<file path="config.mk">
export PLATFORM = asap7
export DESIGN_NAME = id_ex_stage
export DESIGN_NICKNAME = d
export VERILOG_FILES = /design/src/rtl/id_ex_stage_pkg.sv /design/src/rtl/id_ex_stage_fwd_mux.sv /design/src/rtl/id_ex_stage.sv
export SDC_FILE = /design/constraint.sdc
export NUM_CORES = 1
export LEC_CHECK = 0
export ABC_AREA = 1
export BUFFER_PORTS_ARGS = -buffer_cell BUFx2_ASAP7_75t_R
export CAP_MARGIN = 10
export CELL_PAD_IN_SITES_DETAIL_PLACEMENT = 1
export CELL_PAD_IN_SITES_GLOBAL_PLACEMENT = 1
export CORE_UTILIZATION = 37
export CORNER = TC
export CTS_CLUSTER_DIAMETER = 15
export DETAILED_ROUTE_END_ITERATION = 10
export GPL_TIMING_DRIVEN = 1
export PLACE_DENSITY_LB_ADDON = 0.05
export SLEW_MARGIN = 0
export SYNTH_ARGS = -nofsm -noshare
export SYNTH_HDL_FRONTEND = slang
export SYNTH_SLANG_ARGS = --single-unit
</file>
<file path="constraint.sdc">
# times in ps, capacitances in fF
create_clock -name clk -period 695 [get_ports clk]
set_input_delay 69.5 -clock clk [delete_from_list [all_inputs] [get_ports clk]]
set_output_delay 69.5 -clock clk [all_outputs]
set_load 2 [all_outputs]
</file>
<file path="src/rtl/id_ex_stage_pkg.sv">
// id_ex_stage_pkg: shared widths, reset PC, ALU op codes, bubble control and hit helper.
package id_ex_stage_pkg;

  localparam int unsigned PKG_DATA_W   = 32;
  localparam int unsigned PKG_REG_AW   = 5;
  localparam int unsigned SHAMT_W      = 5;
  localparam int unsigned ALU_OP_W     = 4;
  localparam logic [31:0] PKG_RESET_PC = 32'h0000_3000;

  // ALU Op encodings, grouped add/sub, bit ops, lui, shifts, compares.
  typedef enum logic [3:0] {
    ALU_ADD  = 4'd0,
    ALU_SUB  = 4'd1,
    ALU_AND  = 4'd2,
    ALU_OR   = 4'd3,
    ALU_XOR  = 4'd4,
    ALU_NOR  = 4'd5,
    ALU_LUI  = 4'd6,
    ALU_SLL  = 4'd7,
    ALU_SRL  = 4'd8,
    ALU_SRA  = 4'd9,
    ALU_SLT  = 4'd10,
    ALU_SLTU = 4'd11
  } alu_op_e;

  // Control bits that travel with the instruction into MEM/WB.
  typedef struct packed {
    logic reg_write;
    logic mem_read;
    logic mem_write;
  } ctrl_t;

  // A bubble must never write a register or touch memory.
  localparam ctrl_t CTRL_BUBBLE = ctrl_t'(3'b000);

  // True when a writer targeting dst produces the value for source register src.
  // Register $0 is hard-wired to zero, so it never matches.
  function automatic logic dst_hits(input logic                  wr,
                                    input logic [PKG_REG_AW-1:0] dst,
                                    input logic [PKG_REG_AW-1:0] src);
    return wr && (dst != {PKG_REG_AW{1'b0}}) && (dst == src);
  endfunction

endpackage

</file>
<file path="src/rtl/id_ex_stage_fwd_mux.sv">
// id_ex_stage_fwd_mux: 3:1 priority operand forward, EX/MEM over MEM/WB over own data.
module id_ex_stage_fwd_mux
  import id_ex_stage_pkg::*;
#(
  parameter int unsigned DATA_W = PKG_DATA_W,
  parameter int unsigned REG_AW = PKG_REG_AW
) (
  input  logic [REG_AW-1:0] i_src_addr,
  input  logic [DATA_W-1:0] i_src_data,
  input  logic              i_exm_reg_write,
  input  logic [REG_AW-1:0] i_exm_rd,
  input  logic [DATA_W-1:0] i_exm_result,
  input  logic              i_mwb_reg_write,
  input  logic [REG_AW-1:0] i_mwb_rd,
  input  logic [DATA_W-1:0] i_mwb_result,
  output logic [DATA_W-1:0] o_data
);

  logic w_exm_hit;
  logic w_mwb_hit;

  assign w_exm_hit = dst_hits(i_exm_reg_write, i_exm_rd, i_src_addr);
  assign w_mwb_hit = dst_hits(i_mwb_reg_write, i_mwb_rd, i_src_addr);

  // Youngest producer wins: EX/MEM result is newer than MEM/WB result.
  always_comb begin
    o_data = i_src_data;
    if (w_exm_hit) begin
      o_data = i_exm_result;
    end else if (w_mwb_hit) begin
      o_data = i_mwb_result;
    end else begin
      o_data = i_src_data;
    end
  end

endmodule

</file>
<file path="src/rtl/id_ex_stage.sv">
// id_ex_stage: ID/EX pipeline register with operand forwarding, ALU input
// selection, load-use detection and hold/flush/bubble handling.
module id_ex_stage
  import id_ex_stage_pkg::*;
#(
  parameter int unsigned DATA_W   = PKG_DATA_W,
  parameter int unsigned REG_AW   = PKG_REG_AW,
  parameter logic [31:0] RESET_PC = PKG_RESET_PC
) (
  input  logic                clk,
  input  logic                rst,
  input  logic                id_valid,
  input  logic [31:0]         id_pc,
  input  logic [REG_AW-1:0]   id_rs_addr,
  input  logic [REG_AW-1:0]   id_rt_addr,
  input  logic [REG_AW-1:0]   id_rd_addr,
  input  logic [DATA_W-1:0]   id_rs_data,
  input  logic [DATA_W-1:0]   id_rt_data,
  input  logic [DATA_W-1:0]   id_imm,
  input  logic [SHAMT_W-1:0]  id_shamt,
  input  logic [ALU_OP_W-1:0] id_alu_op,
  input  logic                id_usigned,
  input  logic                id_src_imm,
  input  logic                id_src_shamt,
  input  logic                id_reg_write,
  input  logic                id_mem_read,
  input  logic                id_mem_write,
  input  logic                exm_reg_write,
  input  logic [REG_AW-1:0]   exm_rd,
  input  logic [DATA_W-1:0]   exm_result,
  input  logic                mwb_reg_write,
  input  logic [REG_AW-1:0]   mwb_rd,
  input  logic [DATA_W-1:0]   mwb_result,
  input  logic                hold,
  input  logic                flush,
  output logic                load_use,
  output logic                ex_valid,
  output logic [31:0]         ex_pc,
  output logic [DATA_W-1:0]   alu_a,
  output logic [DATA_W-1:0]   alu_b,
  output logic [ALU_OP_W-1:0] alu_op,
  output logic                alu_usigned,
  output logic [DATA_W-1:0]   ex_store_data,
  output logic [REG_AW-1:0]   ex_rd,
  output logic                ex_reg_write,
  output logic                ex_mem_read,
  output logic                ex_mem_write
);

  logic                r_valid;
  logic [31:0]         r_pc;
  logic [REG_AW-1:0]   r_rs_addr;
  logic [REG_AW-1:0]   r_rt_addr;
  logic [REG_AW-1:0]   r_rd;
  logic [DATA_W-1:0]   r_rs_data;
  logic [DATA_W-1:0]   r_rt_data;
  logic [DATA_W-1:0]   r_imm;
  logic [SHAMT_W-1:0]  r_shamt;
  logic [ALU_OP_W-1:0] r_alu_op;
  logic                r_usigned;
  logic                r_src_imm;
  logic                r_src_shamt;
  ctrl_t               r_ctrl;

  logic [DATA_W-1:0]   w_fwd_rs;
  logic [DATA_W-1:0]   w_fwd_rt;
  logic                w_load_use;
  logic                w_bubble;

  id_ex_stage_fwd_mux #(.DATA_W(DATA_W), .REG_AW(REG_AW)) u_fwd_rs (
    .i_src_addr      (r_rs_addr),
    .i_src_data      (r_rs_data),
    .i_exm_reg_write (exm_reg_write),
    .i_exm_rd        (exm_rd),
    .i_exm_result    (exm_result),
    .i_mwb_reg_write (mwb_reg_write),
    .i_mwb_rd        (mwb_rd),
    .i_mwb_result    (mwb_result),
    .o_data          (w_fwd_rs)
  );

  id_ex_stage_fwd_mux #(.DATA_W(DATA_W), .REG_AW(REG_AW)) u_fwd_rt (
    .i_src_addr      (r_rt_addr),
    .i_src_data      (r_rt_data),
    .i_exm_reg_write (exm_reg_write),
    .i_exm_rd        (exm_rd),
    .i_exm_result    (exm_result),
    .i_mwb_reg_write (mwb_reg_write),
    .i_mwb_rd        (mwb_rd),
    .i_mwb_result    (mwb_result),
    .o_data          (w_fwd_rt)
  );

  // A load in EX whose target is read by ID cannot forward in time; conservative
  // on rt (stores stall too). A flush kills both instructions, so no stall.
  assign w_load_use = !flush && id_valid && r_valid &&
                      (dst_hits(r_ctrl.mem_read, r_rd, id_rs_addr) ||
                       dst_hits(r_ctrl.mem_read, r_rd, id_rt_addr));

  // Flush always bubbles; a load-use stall bubbles only when not held.
  assign w_bubble = flush || (!hold && w_load_use);

  // Pipeline register update, priority flush > hold > load-use > capture.
  always_ff @(posedge clk or posedge rst) begin
    if (rst) begin
      r_valid     <= 1'b0;
      r_pc        <= RESET_PC;
      r_rs_addr   <= {REG_AW{1'b0}};
      r_rt_addr   <= {REG_AW{1'b0}};
      r_rd        <= {REG_AW{1'b0}};
      r_rs_data   <= {DATA_W{1'b0}};
      r_rt_data   <= {DATA_W{1'b0}};
      r_imm       <= {DATA_W{1'b0}};
      r_shamt     <= {SHAMT_W{1'b0}};
      r_alu_op    <= {ALU_OP_W{1'b0}};
      r_usigned   <= 1'b0;
      r_src_imm   <= 1'b0;
      r_src_shamt <= 1'b0;
      r_ctrl      <= CTRL_BUBBLE;
    end else if (w_bubble) begin
      r_valid     <= 1'b0;
      r_pc        <= 32'h0000_0000;
      r_rs_addr   <= {REG_AW{1'b0}};
      r_rt_addr   <= {REG_AW{1'b0}};
      r_rd        <= {REG_AW{1'b0}};
      r_rs_data   <= {DATA_W{1'b0}};
      r_rt_data   <= {DATA_W{1'b0}};
      r_imm       <= {DATA_W{1'b0}};
      r_shamt     <= {SHAMT_W{1'b0}};
      r_alu_op    <= {ALU_OP_W{1'b0}};
      r_usigned   <= 1'b0;
      r_src_imm   <= 1'b0;
      r_src_shamt <= 1'b0;
      r_ctrl      <= CTRL_BUBBLE;
    end else if (hold) begin
      // Latch forwarded operands so they survive their producer retiring.
      r_rs_data   <= w_fwd_rs;
      r_rt_data   <= w_fwd_rt;
    end else begin
      r_valid            <= id_valid;
      r_pc               <= id_pc;
      r_rs_addr          <= id_rs_addr;
      r_rt_addr          <= id_rt_addr;
      r_rd               <= id_rd_addr;
      r_rs_data          <= id_rs_data;
      r_rt_data          <= id_rt_data;
      r_imm              <= id_imm;
      r_shamt            <= id_shamt;
      r_alu_op           <= id_alu_op;
      r_usigned          <= id_usigned;
      r_src_imm          <= id_src_imm;
      r_src_shamt        <= id_src_shamt;
      r_ctrl.reg_write   <= id_valid && id_reg_write;
      r_ctrl.mem_read    <= id_valid && id_mem_read;
      r_ctrl.mem_write   <= id_valid && id_mem_write;
    end
  end

  // ALU operand select; shifts take the amount on A and the value on B.
  always_comb begin
    alu_a = w_fwd_rs;
    alu_b = w_fwd_rt;
    if (r_src_shamt) begin
      alu_a = {{(DATA_W-SHAMT_W){1'b0}}, r_shamt};
    end else begin
      alu_a = w_fwd_rs;
    end
    if (r_src_imm) begin
      alu_b = r_imm;
    end else begin
      alu_b = w_fwd_rt;
    end
  end

  assign load_use      = w_load_use;
  assign ex_valid      = r_valid;
  assign ex_pc         = r_pc;
  assign alu_op        = r_alu_op;
  assign alu_usigned   = r_usigned;
  assign ex_store_data = w_fwd_rt;
  assign ex_rd         = r_rd;
  assign ex_reg_write  = r_ctrl.reg_write;
  assign ex_mem_read   = r_ctrl.mem_read;
  assign ex_mem_write  = r_ctrl.mem_write;

endmodule

</file>
# Yosys cells after proc, flatten, opt, wreduce, memory -nomap -nowiden
# Index checks and enable logic that the tools add are counted.
# classes
reduce_logical,23
n_mux,34
eq_ne,7
# ops
op,count
2-to-1 mux 32 bit,14
2-to-1 mux 5 bit,8
== test 5 bit,6
logical AND 1 bit,16
nonzero test 5 bit,3
2-to-1 mux 1 bit,8
2-to-1 mux 4 bit,2
2-to-1 mux 3 bit,2
zero test 1 bit,2
logical OR 1 bit,2
"inequality test 2 x 1 -> 1 bit, second input constant",1
# totals
register_bits,159
in_bits,239

# Logic depth before layout (Yosys ltp)
# Gate-level depths: netlist (run 1).
# depth
ltp_word,8
depth_mapped,10
depth_no_buf,9

# Modules after synthesis
# Synthesis (run 1) repeated with hierarchy kept, for this count alone.
# hier_totals
cells_unflattened,1316
hier_area_um2,167.189
# modules_own_cells
mod,area_each_um2,instances,cells_each
id_ex_stage,125.461,1,904
id_ex_stage_fwd_mux,20.864,2,206

# Least setup slack after synthesis (run 1)
# OpenSTA, ideal clock, no wires.
# synth_path
path_type,register -> output
start,register r_rt_addr[3]
end,output port alu_b[10]
n_path_buf,1
path_stages_with_launch,11
slack_ps,354.6
t_arrival_ps,270.9
cell_sequence,DFFASRHQNx1 XNOR2x2 NOR2x1 NAND2x1 NOR2x1 NAND2x2 INVx2 BUFx3 NAND2x1 OAI21x1 AOI21x1
# synth_between
elab_chain_len,5
# synth_lines
element,line_no,source
"start, declared",id_ex_stage.sv:53,logic [REG_AW-1:0] r_rt_addr;
"start signal, assigned",id_ex_stage.sv:109,r_rt_addr <= {REG_AW{1'b0}};
"start signal, assigned",id_ex_stage.sv:124,r_rt_addr <= {REG_AW{1'b0}};
"start signal, assigned",id_ex_stage.sv:143,r_rt_addr <= id_rt_addr;
== test 5 bit,id_ex_stage_pkg.sv:41,return wr && (dst != {PKG_REG_AW{1'b0}}) && (dst == src);
logical AND 1 bit,id_ex_stage_pkg.sv:41,
2-to-1 mux 32 bit,id_ex_stage_fwd_mux.sv:30,end else if (w_mwb_hit) begin
2-to-1 mux 32 bit (*),id_ex_stage_fwd_mux.sv:28,if (w_exm_hit) begin
2-to-1 mux 32 bit (*),id_ex_stage.sv:168,if (r_src_imm) begin
"end, declared",id_ex_stage.sv:40,"output logic [DATA_W-1:0] alu_b,"
# Every way passes the cells marked *; elsewhere a longest branch is shown, timed or not.

# Worst setup path in the final report (run 1)
# layout_path
start,register r_rs_addr[2]
end,output port alu_a[26]
# layout_between
elab_chain_len,5
# layout_lines
element,line_no,source
"start, declared",id_ex_stage.sv:52,logic [REG_AW-1:0] r_rs_addr;
"start signal, assigned",id_ex_stage.sv:108,r_rs_addr <= {REG_AW{1'b0}};
"start signal, assigned",id_ex_stage.sv:123,r_rs_addr <= {REG_AW{1'b0}};
"start signal, assigned",id_ex_stage.sv:142,r_rs_addr <= id_rs_addr;
== test 5 bit,id_ex_stage_pkg.sv:41,
logical AND 1 bit,id_ex_stage_pkg.sv:41,
2-to-1 mux 32 bit,id_ex_stage_fwd_mux.sv:30,
2-to-1 mux 32 bit (*),id_ex_stage_fwd_mux.sv:28,
2-to-1 mux 32 bit (*),id_ex_stage.sv:163,if (r_src_shamt) begin
"end, declared",id_ex_stage.sv:39,"output logic [DATA_W-1:0] alu_a,"
# Marked as above.

==> flow_metrics.tcl, run 1 <==
set metrics [dict create \
    maxCapViolations 0 \
    fin_setup_tns_ps 0 \
    min_path_type "in -> reg" \
    gp_congestion 0.569 \
    dieArea_um2 522 \
    clk-insertion-delay-late_ps 87 \
    status "finished clean" \
    io_buffers 381 \
    critical_path_class "reg -> out" \
    p_int_w 0.000446 \
    synth_area_um2 161 \
    synth.avg_cell_area_um2 0.130 \
    timing.rr.end "r_rs_addr[0]" \
    hp-start "id_rs_data[16]" \
    chipWidth_um 22.8 \
    core_um2 427 \
    skew_ps 6.23 \
    holdBufCountCts 11 \
    cts_num_sinks 159 \
    wl_m2_um 1750 \
    r2r_setup_slack_ps 219 \
    max_slew_margin_pct 5.03 \
    worst_ep_required_time_ps 626 \
    grt_max_degree 135 \
    cts.path.max_buffers 2 \
    finalSetupViolCount 0 \
    wl_m4_um 504 \
    grt_first_pass_wirelength_um 7210 \
    route.vias.total 12800 \
    cpPeakStageDelay_ps 86 \
    final_area_um2 202 \
    ant_nets 0 \
    postCtsSetupBuffers 0 \
    start_kind "flip-flop" \
    detail_route.wirelength_um 4770 \
    io_pins 382 \
    synthCells 1237 \
    yosysUniqueCellTypes 28 \
    drive_above_1_share_pct 35.8 \
    fill_cells 3024 \
    mostFrequentLayoutCells "BUFx2, INVx1, AOI21x1" \
    leakage_nw 139 \
    p_switching_w 0.000249 \
    hold-path-endpoint "r_rs_data[16]" \
    clkTransAtPathRegs_ps 16 \
    grt_pass1_vias 12700 \
    dr.first_iter.drc_count 178 \
    placed_cell_area_um2 195 \
    min_path_cells 3 \
    worstPathArrival_ps 486 \
    max_freq_mhz 1800 \
    seq_area_frac_synth_pct 37.5 \
    cpMostUsedCell "OAI21x1" \
    tritoncts "built" \
    vdd_drop_max_v 0.00135 \
    yosysWarnings 1 \
    worst_pin_slew_ps 304 \
    report.final.slew_viol_count 0 \
    reg2regPathDepth 8 \
    ys_ff_latch 159 \
    start_util_pct 37.7 \
    power_density_nw_per_um2 3440 \
    layout_min_cycle_time_ps 556 \
    hold_violations 0 \
    grt_usage_pct 11.0 \
    numCtsBuffers 17 \
    cts_resized 0 \
    cts_root_buf "BUFx4" \
    dr.pass1.iters 4 \
    p_comb_share_pct 34.4 \
    nets 1997 \
    end_kind "primary output" \
    slowest_stage "NAND3x1" \
    clkPwrFrac_pct 33.4 \
    period_share_pct 80.0 \
    dp_hpwl_um 3520 \
    viasPerCell 6.65 \
    rsz0062_at_grt "false" \
    grt.overflow.total 0 \
    crit_chain "XOR2x2, AND3x1, NAND3x1, BUFx3, OAI21x1, OAI21x1, NOR2x1, BUFx2" \
    diodes 0 \
    fp.dieH_um 22.8 \
    p_sw_share_pct 35.8 \
    cp_max_fo 17 \
    drcViolationCount 0 \
    wl_per_cell_um 2.48 \
    core.rowCount 76 \
    r2r-start "ex_rd[4]" \
    final_common_cell "BUFx2" \
    htreeDepth 4 \
    dr_wl_m3_um 2270 \
    seq_power_share_pct 32.2 \
    syn2layout_area_growth_pct 25.8 \
]
-- worst max-delay path, delay by kind of cell, from the launching register on --
kind | cells | cell delay, ps
AOI/OAI and AO/OA | 2 | 43
xor gates and xnor gates | 1 | 38
and+or+nand+nor | 3 | 124
DFF | 1 | 78
buffers and inverters | 2 | 105
-- how the worst max path moves through the flow --
stage	startpoint	endpoint	slack, ps	cells past startpoint
6_report	r_rs_addr[2]	alu_a[26]	139	8
5_1_grt	r_rs_addr[2]	alu_a[28]	122	8
4_1_cts	r_rs_addr[3]	alu_a[28]	137	8
3_5_place_dp	mwb_rd[1]	alu_a[28]	221	9
3_3_place_gp	mwb_rd[1]	alu_a[28]	226	9
2_1_floorplan	rst	ex_pc[12]	19	1
-- cells in the mapped netlist --
| master | number | share of area, % |
|---|---|---|
| AND3x1 | 2 | 0.11 |
| INVx1 | 221 | 6.0 |
| AO22x1 | 66 | 5.4 |
| OA21x2 | 15 | 0.95 |
| NAND2x2 | 2 | 0.18 |
| NOR2x2 | 11 | 1.0 |
| DFFASRHQNx1 | 159 | 38 |
| OR4x1 | 1 | 0.064 |
| AND2x2 | 99 | 5.4 |
| NAND3x1 | 4 | 0.40 |
| INVx2 | 3 | 0.11 |
| OR2x2 | 11 | 0.60 |
| AND4x1 | 1 | 0.064 |
| XNOR2x2 | 22 | 2.2 |
| OAI21x1 | 142 | 10 |
| XOR2x2 | 8 | 0.80 |
| NOR2x1 | 83 | 4.5 |
| BUFx3 | 16 | 0.87 |
| NOR3x1 | 1 | 0.10 |
| TIEHIx1 | 1 | 0.027 |
| AOI21x1 | 190 | 14 |
| BUFx5 | 2 | 0.15 |
| OR3x1 | 1 | 0.054 |
| BUFx4f | 1 | 0.073 |
| BUFx4 | 1 | 0.064 |
| OAI22x1 | 11 | 1.0 |
| NAND2x1 | 97 | 5.3 |
| BUFx2 | 66 | 3.0 |
-- area by class of cell --
| cell class | instances | area (um2) | area share [%] |
|---|---|---|---|
| multi-input combinational | 767 | 83.9 | 41.5 |
| sequential | 159 | 60.3 | 29.8 |
| timing repair buffer | 430 | 31.9 | 15.8 |
| inverter | 224 | 9.91 | 4.91 |
| tie | 159 | 6.95 | 3.44 |
| tap | 152 | 4.43 | 2.19 |
| clock buffer | 24 | 4.42 | 2.19 |
| clock inverter | 5 | 0.365 | 0.180 |
-- routing by layer --
layer  track usage, %  part of all wire, %  vias to the layer above
M1                  -                    -                     4804
M5               4.00                  5.0                        2
M2               23.0                   37                     7058
M7                  0                    0                        -
M6             0.0826                0.063                        0
M3               21.9                   48                      691
M4               5.38                   11                      212
-- state kept, by name (all words and copies together) (netlist names) --
signal	cells
alu_op	4
ex_reg_write	1
r_rs_data	32
ex_pc	32
r_src_imm	1
ex_rd	5
ex_valid	1
r_imm	32
ex_mem_write	1
r_shamt	5
ex_mem_read	1
r_src_shamt	1
r_rt_addr	5
r_rs_addr	5
r_rt_data	32
alu_usigned	1
-- through the flow --
step	utilization, %	setup slack [ps]	total power [W]	cells	hold WS, ps
after detailed placement	45.7	221	0.000466	1857	62.7
final	47.4	139	0.000696	1920	5.41
after global placement	45.7	226	0.000465	1857	61.4
after global routing	47.4	122	0.000723	1920	0.0162
after CTS	47.0	137	0.000700	1897	0.0720
after floorplan	-	19.3	0.000391	1395	58.3
-- power groups by stage --
stage                     clock [W]  combinational (W)  sequential, W
after floorplan                   0           0.000164       0.000226
after global placement            0           0.000237       0.000228
after detailed placement          0           0.000238       0.000228
after CTS                  0.000236           0.000240       0.000224
after global routing       0.000245           0.000254       0.000225
final                      0.000232           0.000240       0.000224
-- cells by family (layout without fill, tap and decap cells) --
| family | Yosys count | after routing | share of synthesized area [%] |
|---|---|---|---|
| compound gates | 424 | 424 | 31.4 |
| xor+xnor | 30 | 30 | 2.99 |
| buf+inv | 310 | 683 | 10.3 |
| flops | 159 | 159 | 37.5 |
| other cells | 1 | 159 | 0.0272 |
| simple gates | 313 | 313 | 17.8 |
(Power assumes the default switching activity.)
==> run 2: changes to the inputs <==
clock period = 460 ps   (was 695 ps; I/O delays follow)
==> run 2 against run 1 <==
Non-clock buffer count grew 275. Register-to-register slack got worse by 150 ps. Global-route usage rose by 0.70 points. Critical path depth is 3 higher. Total power rose by 61%. Final cell count grew 15%. Sequential share of layout area decreased by 3.3 points. Via count increased by 12%. Design area grew 12%. Clock power up 56%. Largest cell class unchanged.
==> flow_metrics.tcl, run 2 (synthesis gave the netlist of run 1 again) <==
set metrics [dict create \
    status "finished clean" \
    viasPerCell 6.53 \
    dr.first_iter.drc_count 161 \
    worst_pin_slew_ps 197 \
    dp.cells 1866 \
    wl_per_cell_um 2.41 \
    final_common_cell "BUFx2" \
    io_pins 382 \
    numCtsBuffers 17 \
    core_um2 427 \
    leakage_nw 174 \
    grt_pass1_vias 14000 \
    route.vias.total 14400 \
    io_buffers 381 \
    drcViolationCount 0 \
    finalPower_w 0.00112 \
    skew_ps 5.74 \
    critical_path_class "reg -> out" \
    ant_nets 0 \
    clk-insertion-delay-late_ps 87 \
    htreeDepth 4 \
    core.rowCount 76 \
    fin_setup_tns_ps 0 \
    start_util_pct 37.7 \
    fp.dieH_um 22.8 \
    report.final.slew_viol_count 0 \
    layout_min_cycle_time_ps 444 \
    tritoncts "built" \
    syn2layout_area_growth_pct 41.4 \
    clkTransAtPathRegs_ps 17 \
    nets 2273 \
    cts_root_buf "BUFx4" \
    gp_congestion 0.583 \
    fill_cells 3249 \
    slowest_stage "DFFASRHQNx1" \
    dieArea_um2 522 \
    cts.path.max_buffers 2 \
    cts_num_sinks 159 \
    vdd_drop_max_v 0.00185 \
    min_path_type "in -> reg" \
    end_kind "primary output" \
    max_freq_mhz 2250 \
    hold_violations 0 \
    cpPeakStageDelay_ps 74 \
    chipWidth_um 22.8 \
    rsz0062_at_grt "true" \
    grt_usage_pct 11.8 \
    maxCapViolations 0 \
    dr.pass1.iters 4 \
    layout_setup_ws_ps 16.4 \
    utilization_pct 53.3 \
    grt_max_degree 135 \
    period_share_pct 96.4 \
    stdcell_count 2199 \
    cpMostUsedCell "NOR2x1" \
    max_slew_margin_pct 38.3 \
    dpl_worst_slack_ps 58.4 \
    diodes 0 \
    dp_hpwl_um 3590 \
    grt_first_pass_wirelength_um 7750 \
    drive_above_1_share_pct 44.8 \
    crit_chain "XNOR2x2, NOR2x1, NAND2x1, NOR2x1, NAND2x2, BUFx6f, INVx8, NAND2x1, OAI21x1, NOR2x1, BUFx3" \
    detail_route.wirelength_um 5310 \
    cp_max_fo 16 \
    worstPathArrival_ps 398 \
    finalSetupViolCount 0 \
    power_density_nw_per_um2 4930 \
    mostFrequentLayoutCells "BUFx2, INVx1, AOI21x1" \
    grt.overflow.total 0 \
    worst_ep_required_time_ps 414 \
    start_kind "flip-flop" \
]
## run 2: layout make-up
type | instances | area (um2) | area share (%)
multi-input cells | 767 | 85.0 | 37.4
tie cells | 159 | 6.95 | 3.06
clock buffers | 24 | 4.34 | 1.91
flip-flops and latches | 159 | 60.3 | 26.5
clock inverters | 8 | 0.642 | 0.282
well taps | 152 | 4.43 | 1.95
repair buffers | 705 | 55.4 | 24.4
inverters | 224 | 10.0 | 4.42
repair inverters | 1 | 0.0875 | 0.0385
## run 2: worst paths after layout
kind	from	endpoint	slack (ps)	depth (start not counted)
max	r_rs_addr[1]	alu_a[12]	16	11
min	exm_result[31]	r_rs_data[31]	4	5
max reg2reg	ex_rd[4]	r_rt_data[7]	71	9
min reg2reg	ex_valid	ex_valid	62	1
max in group asynchronous	rst	r_imm[30]	301	5
min in group asynchronous	rst	ex_pc[18]	6	4
## run 2: stage by stage
step	hold WS [ps]	instance area [um2]
after floorplan	50.3	168
after detailed placement	61.8	196
after global routing	0.439	227
after CTS	0.0742	220
after global placement	61.0	196
final	4.45	227
## run 2: timing repair
action                                  in CTS  in global routing
setup buffers                                2                 27
hold endpoints to repair                   210                 13
endpoints found under the setup margin      80                 96
gates cloned                                 0                  9
resized for setup                           11                 65
pin swaps                                    0                 10
hold buffers                               250                 12
## run 2: routing by layer
metal	wire, um	global-route usage (%)	vias up	share of wire (%)
M4	507	4.80	229	9.6
M2	1930	24.7	7941	36
M7	0	0	-	0
M3	2620	24.0	832	49
M6	0	0	0	0
M5	250	3.97	0	4.7
M1	-	-	5358	-
## run 2: critical path, delay by kind of cell (launching register included)
| family | cells | cell delay, ps |
|---|---|---|
| DFF | 1 | 74 |
| and+or+nand+nor | 6 | 106 |
| xor gates and xnor gates | 1 | 36 |
| buffers and inverters | 3 | 64 |
| AOI/OAI and AO/OA | 1 | 18 |
## run 2: where the power goes
part | switching [W] | internal (W)
Sequential | 0.0000154 | 0.000322
Combinational | 0.000226 | 0.000194
Clock | 0.000164 | 0.000198
Total | 0.000405 | 0.000714
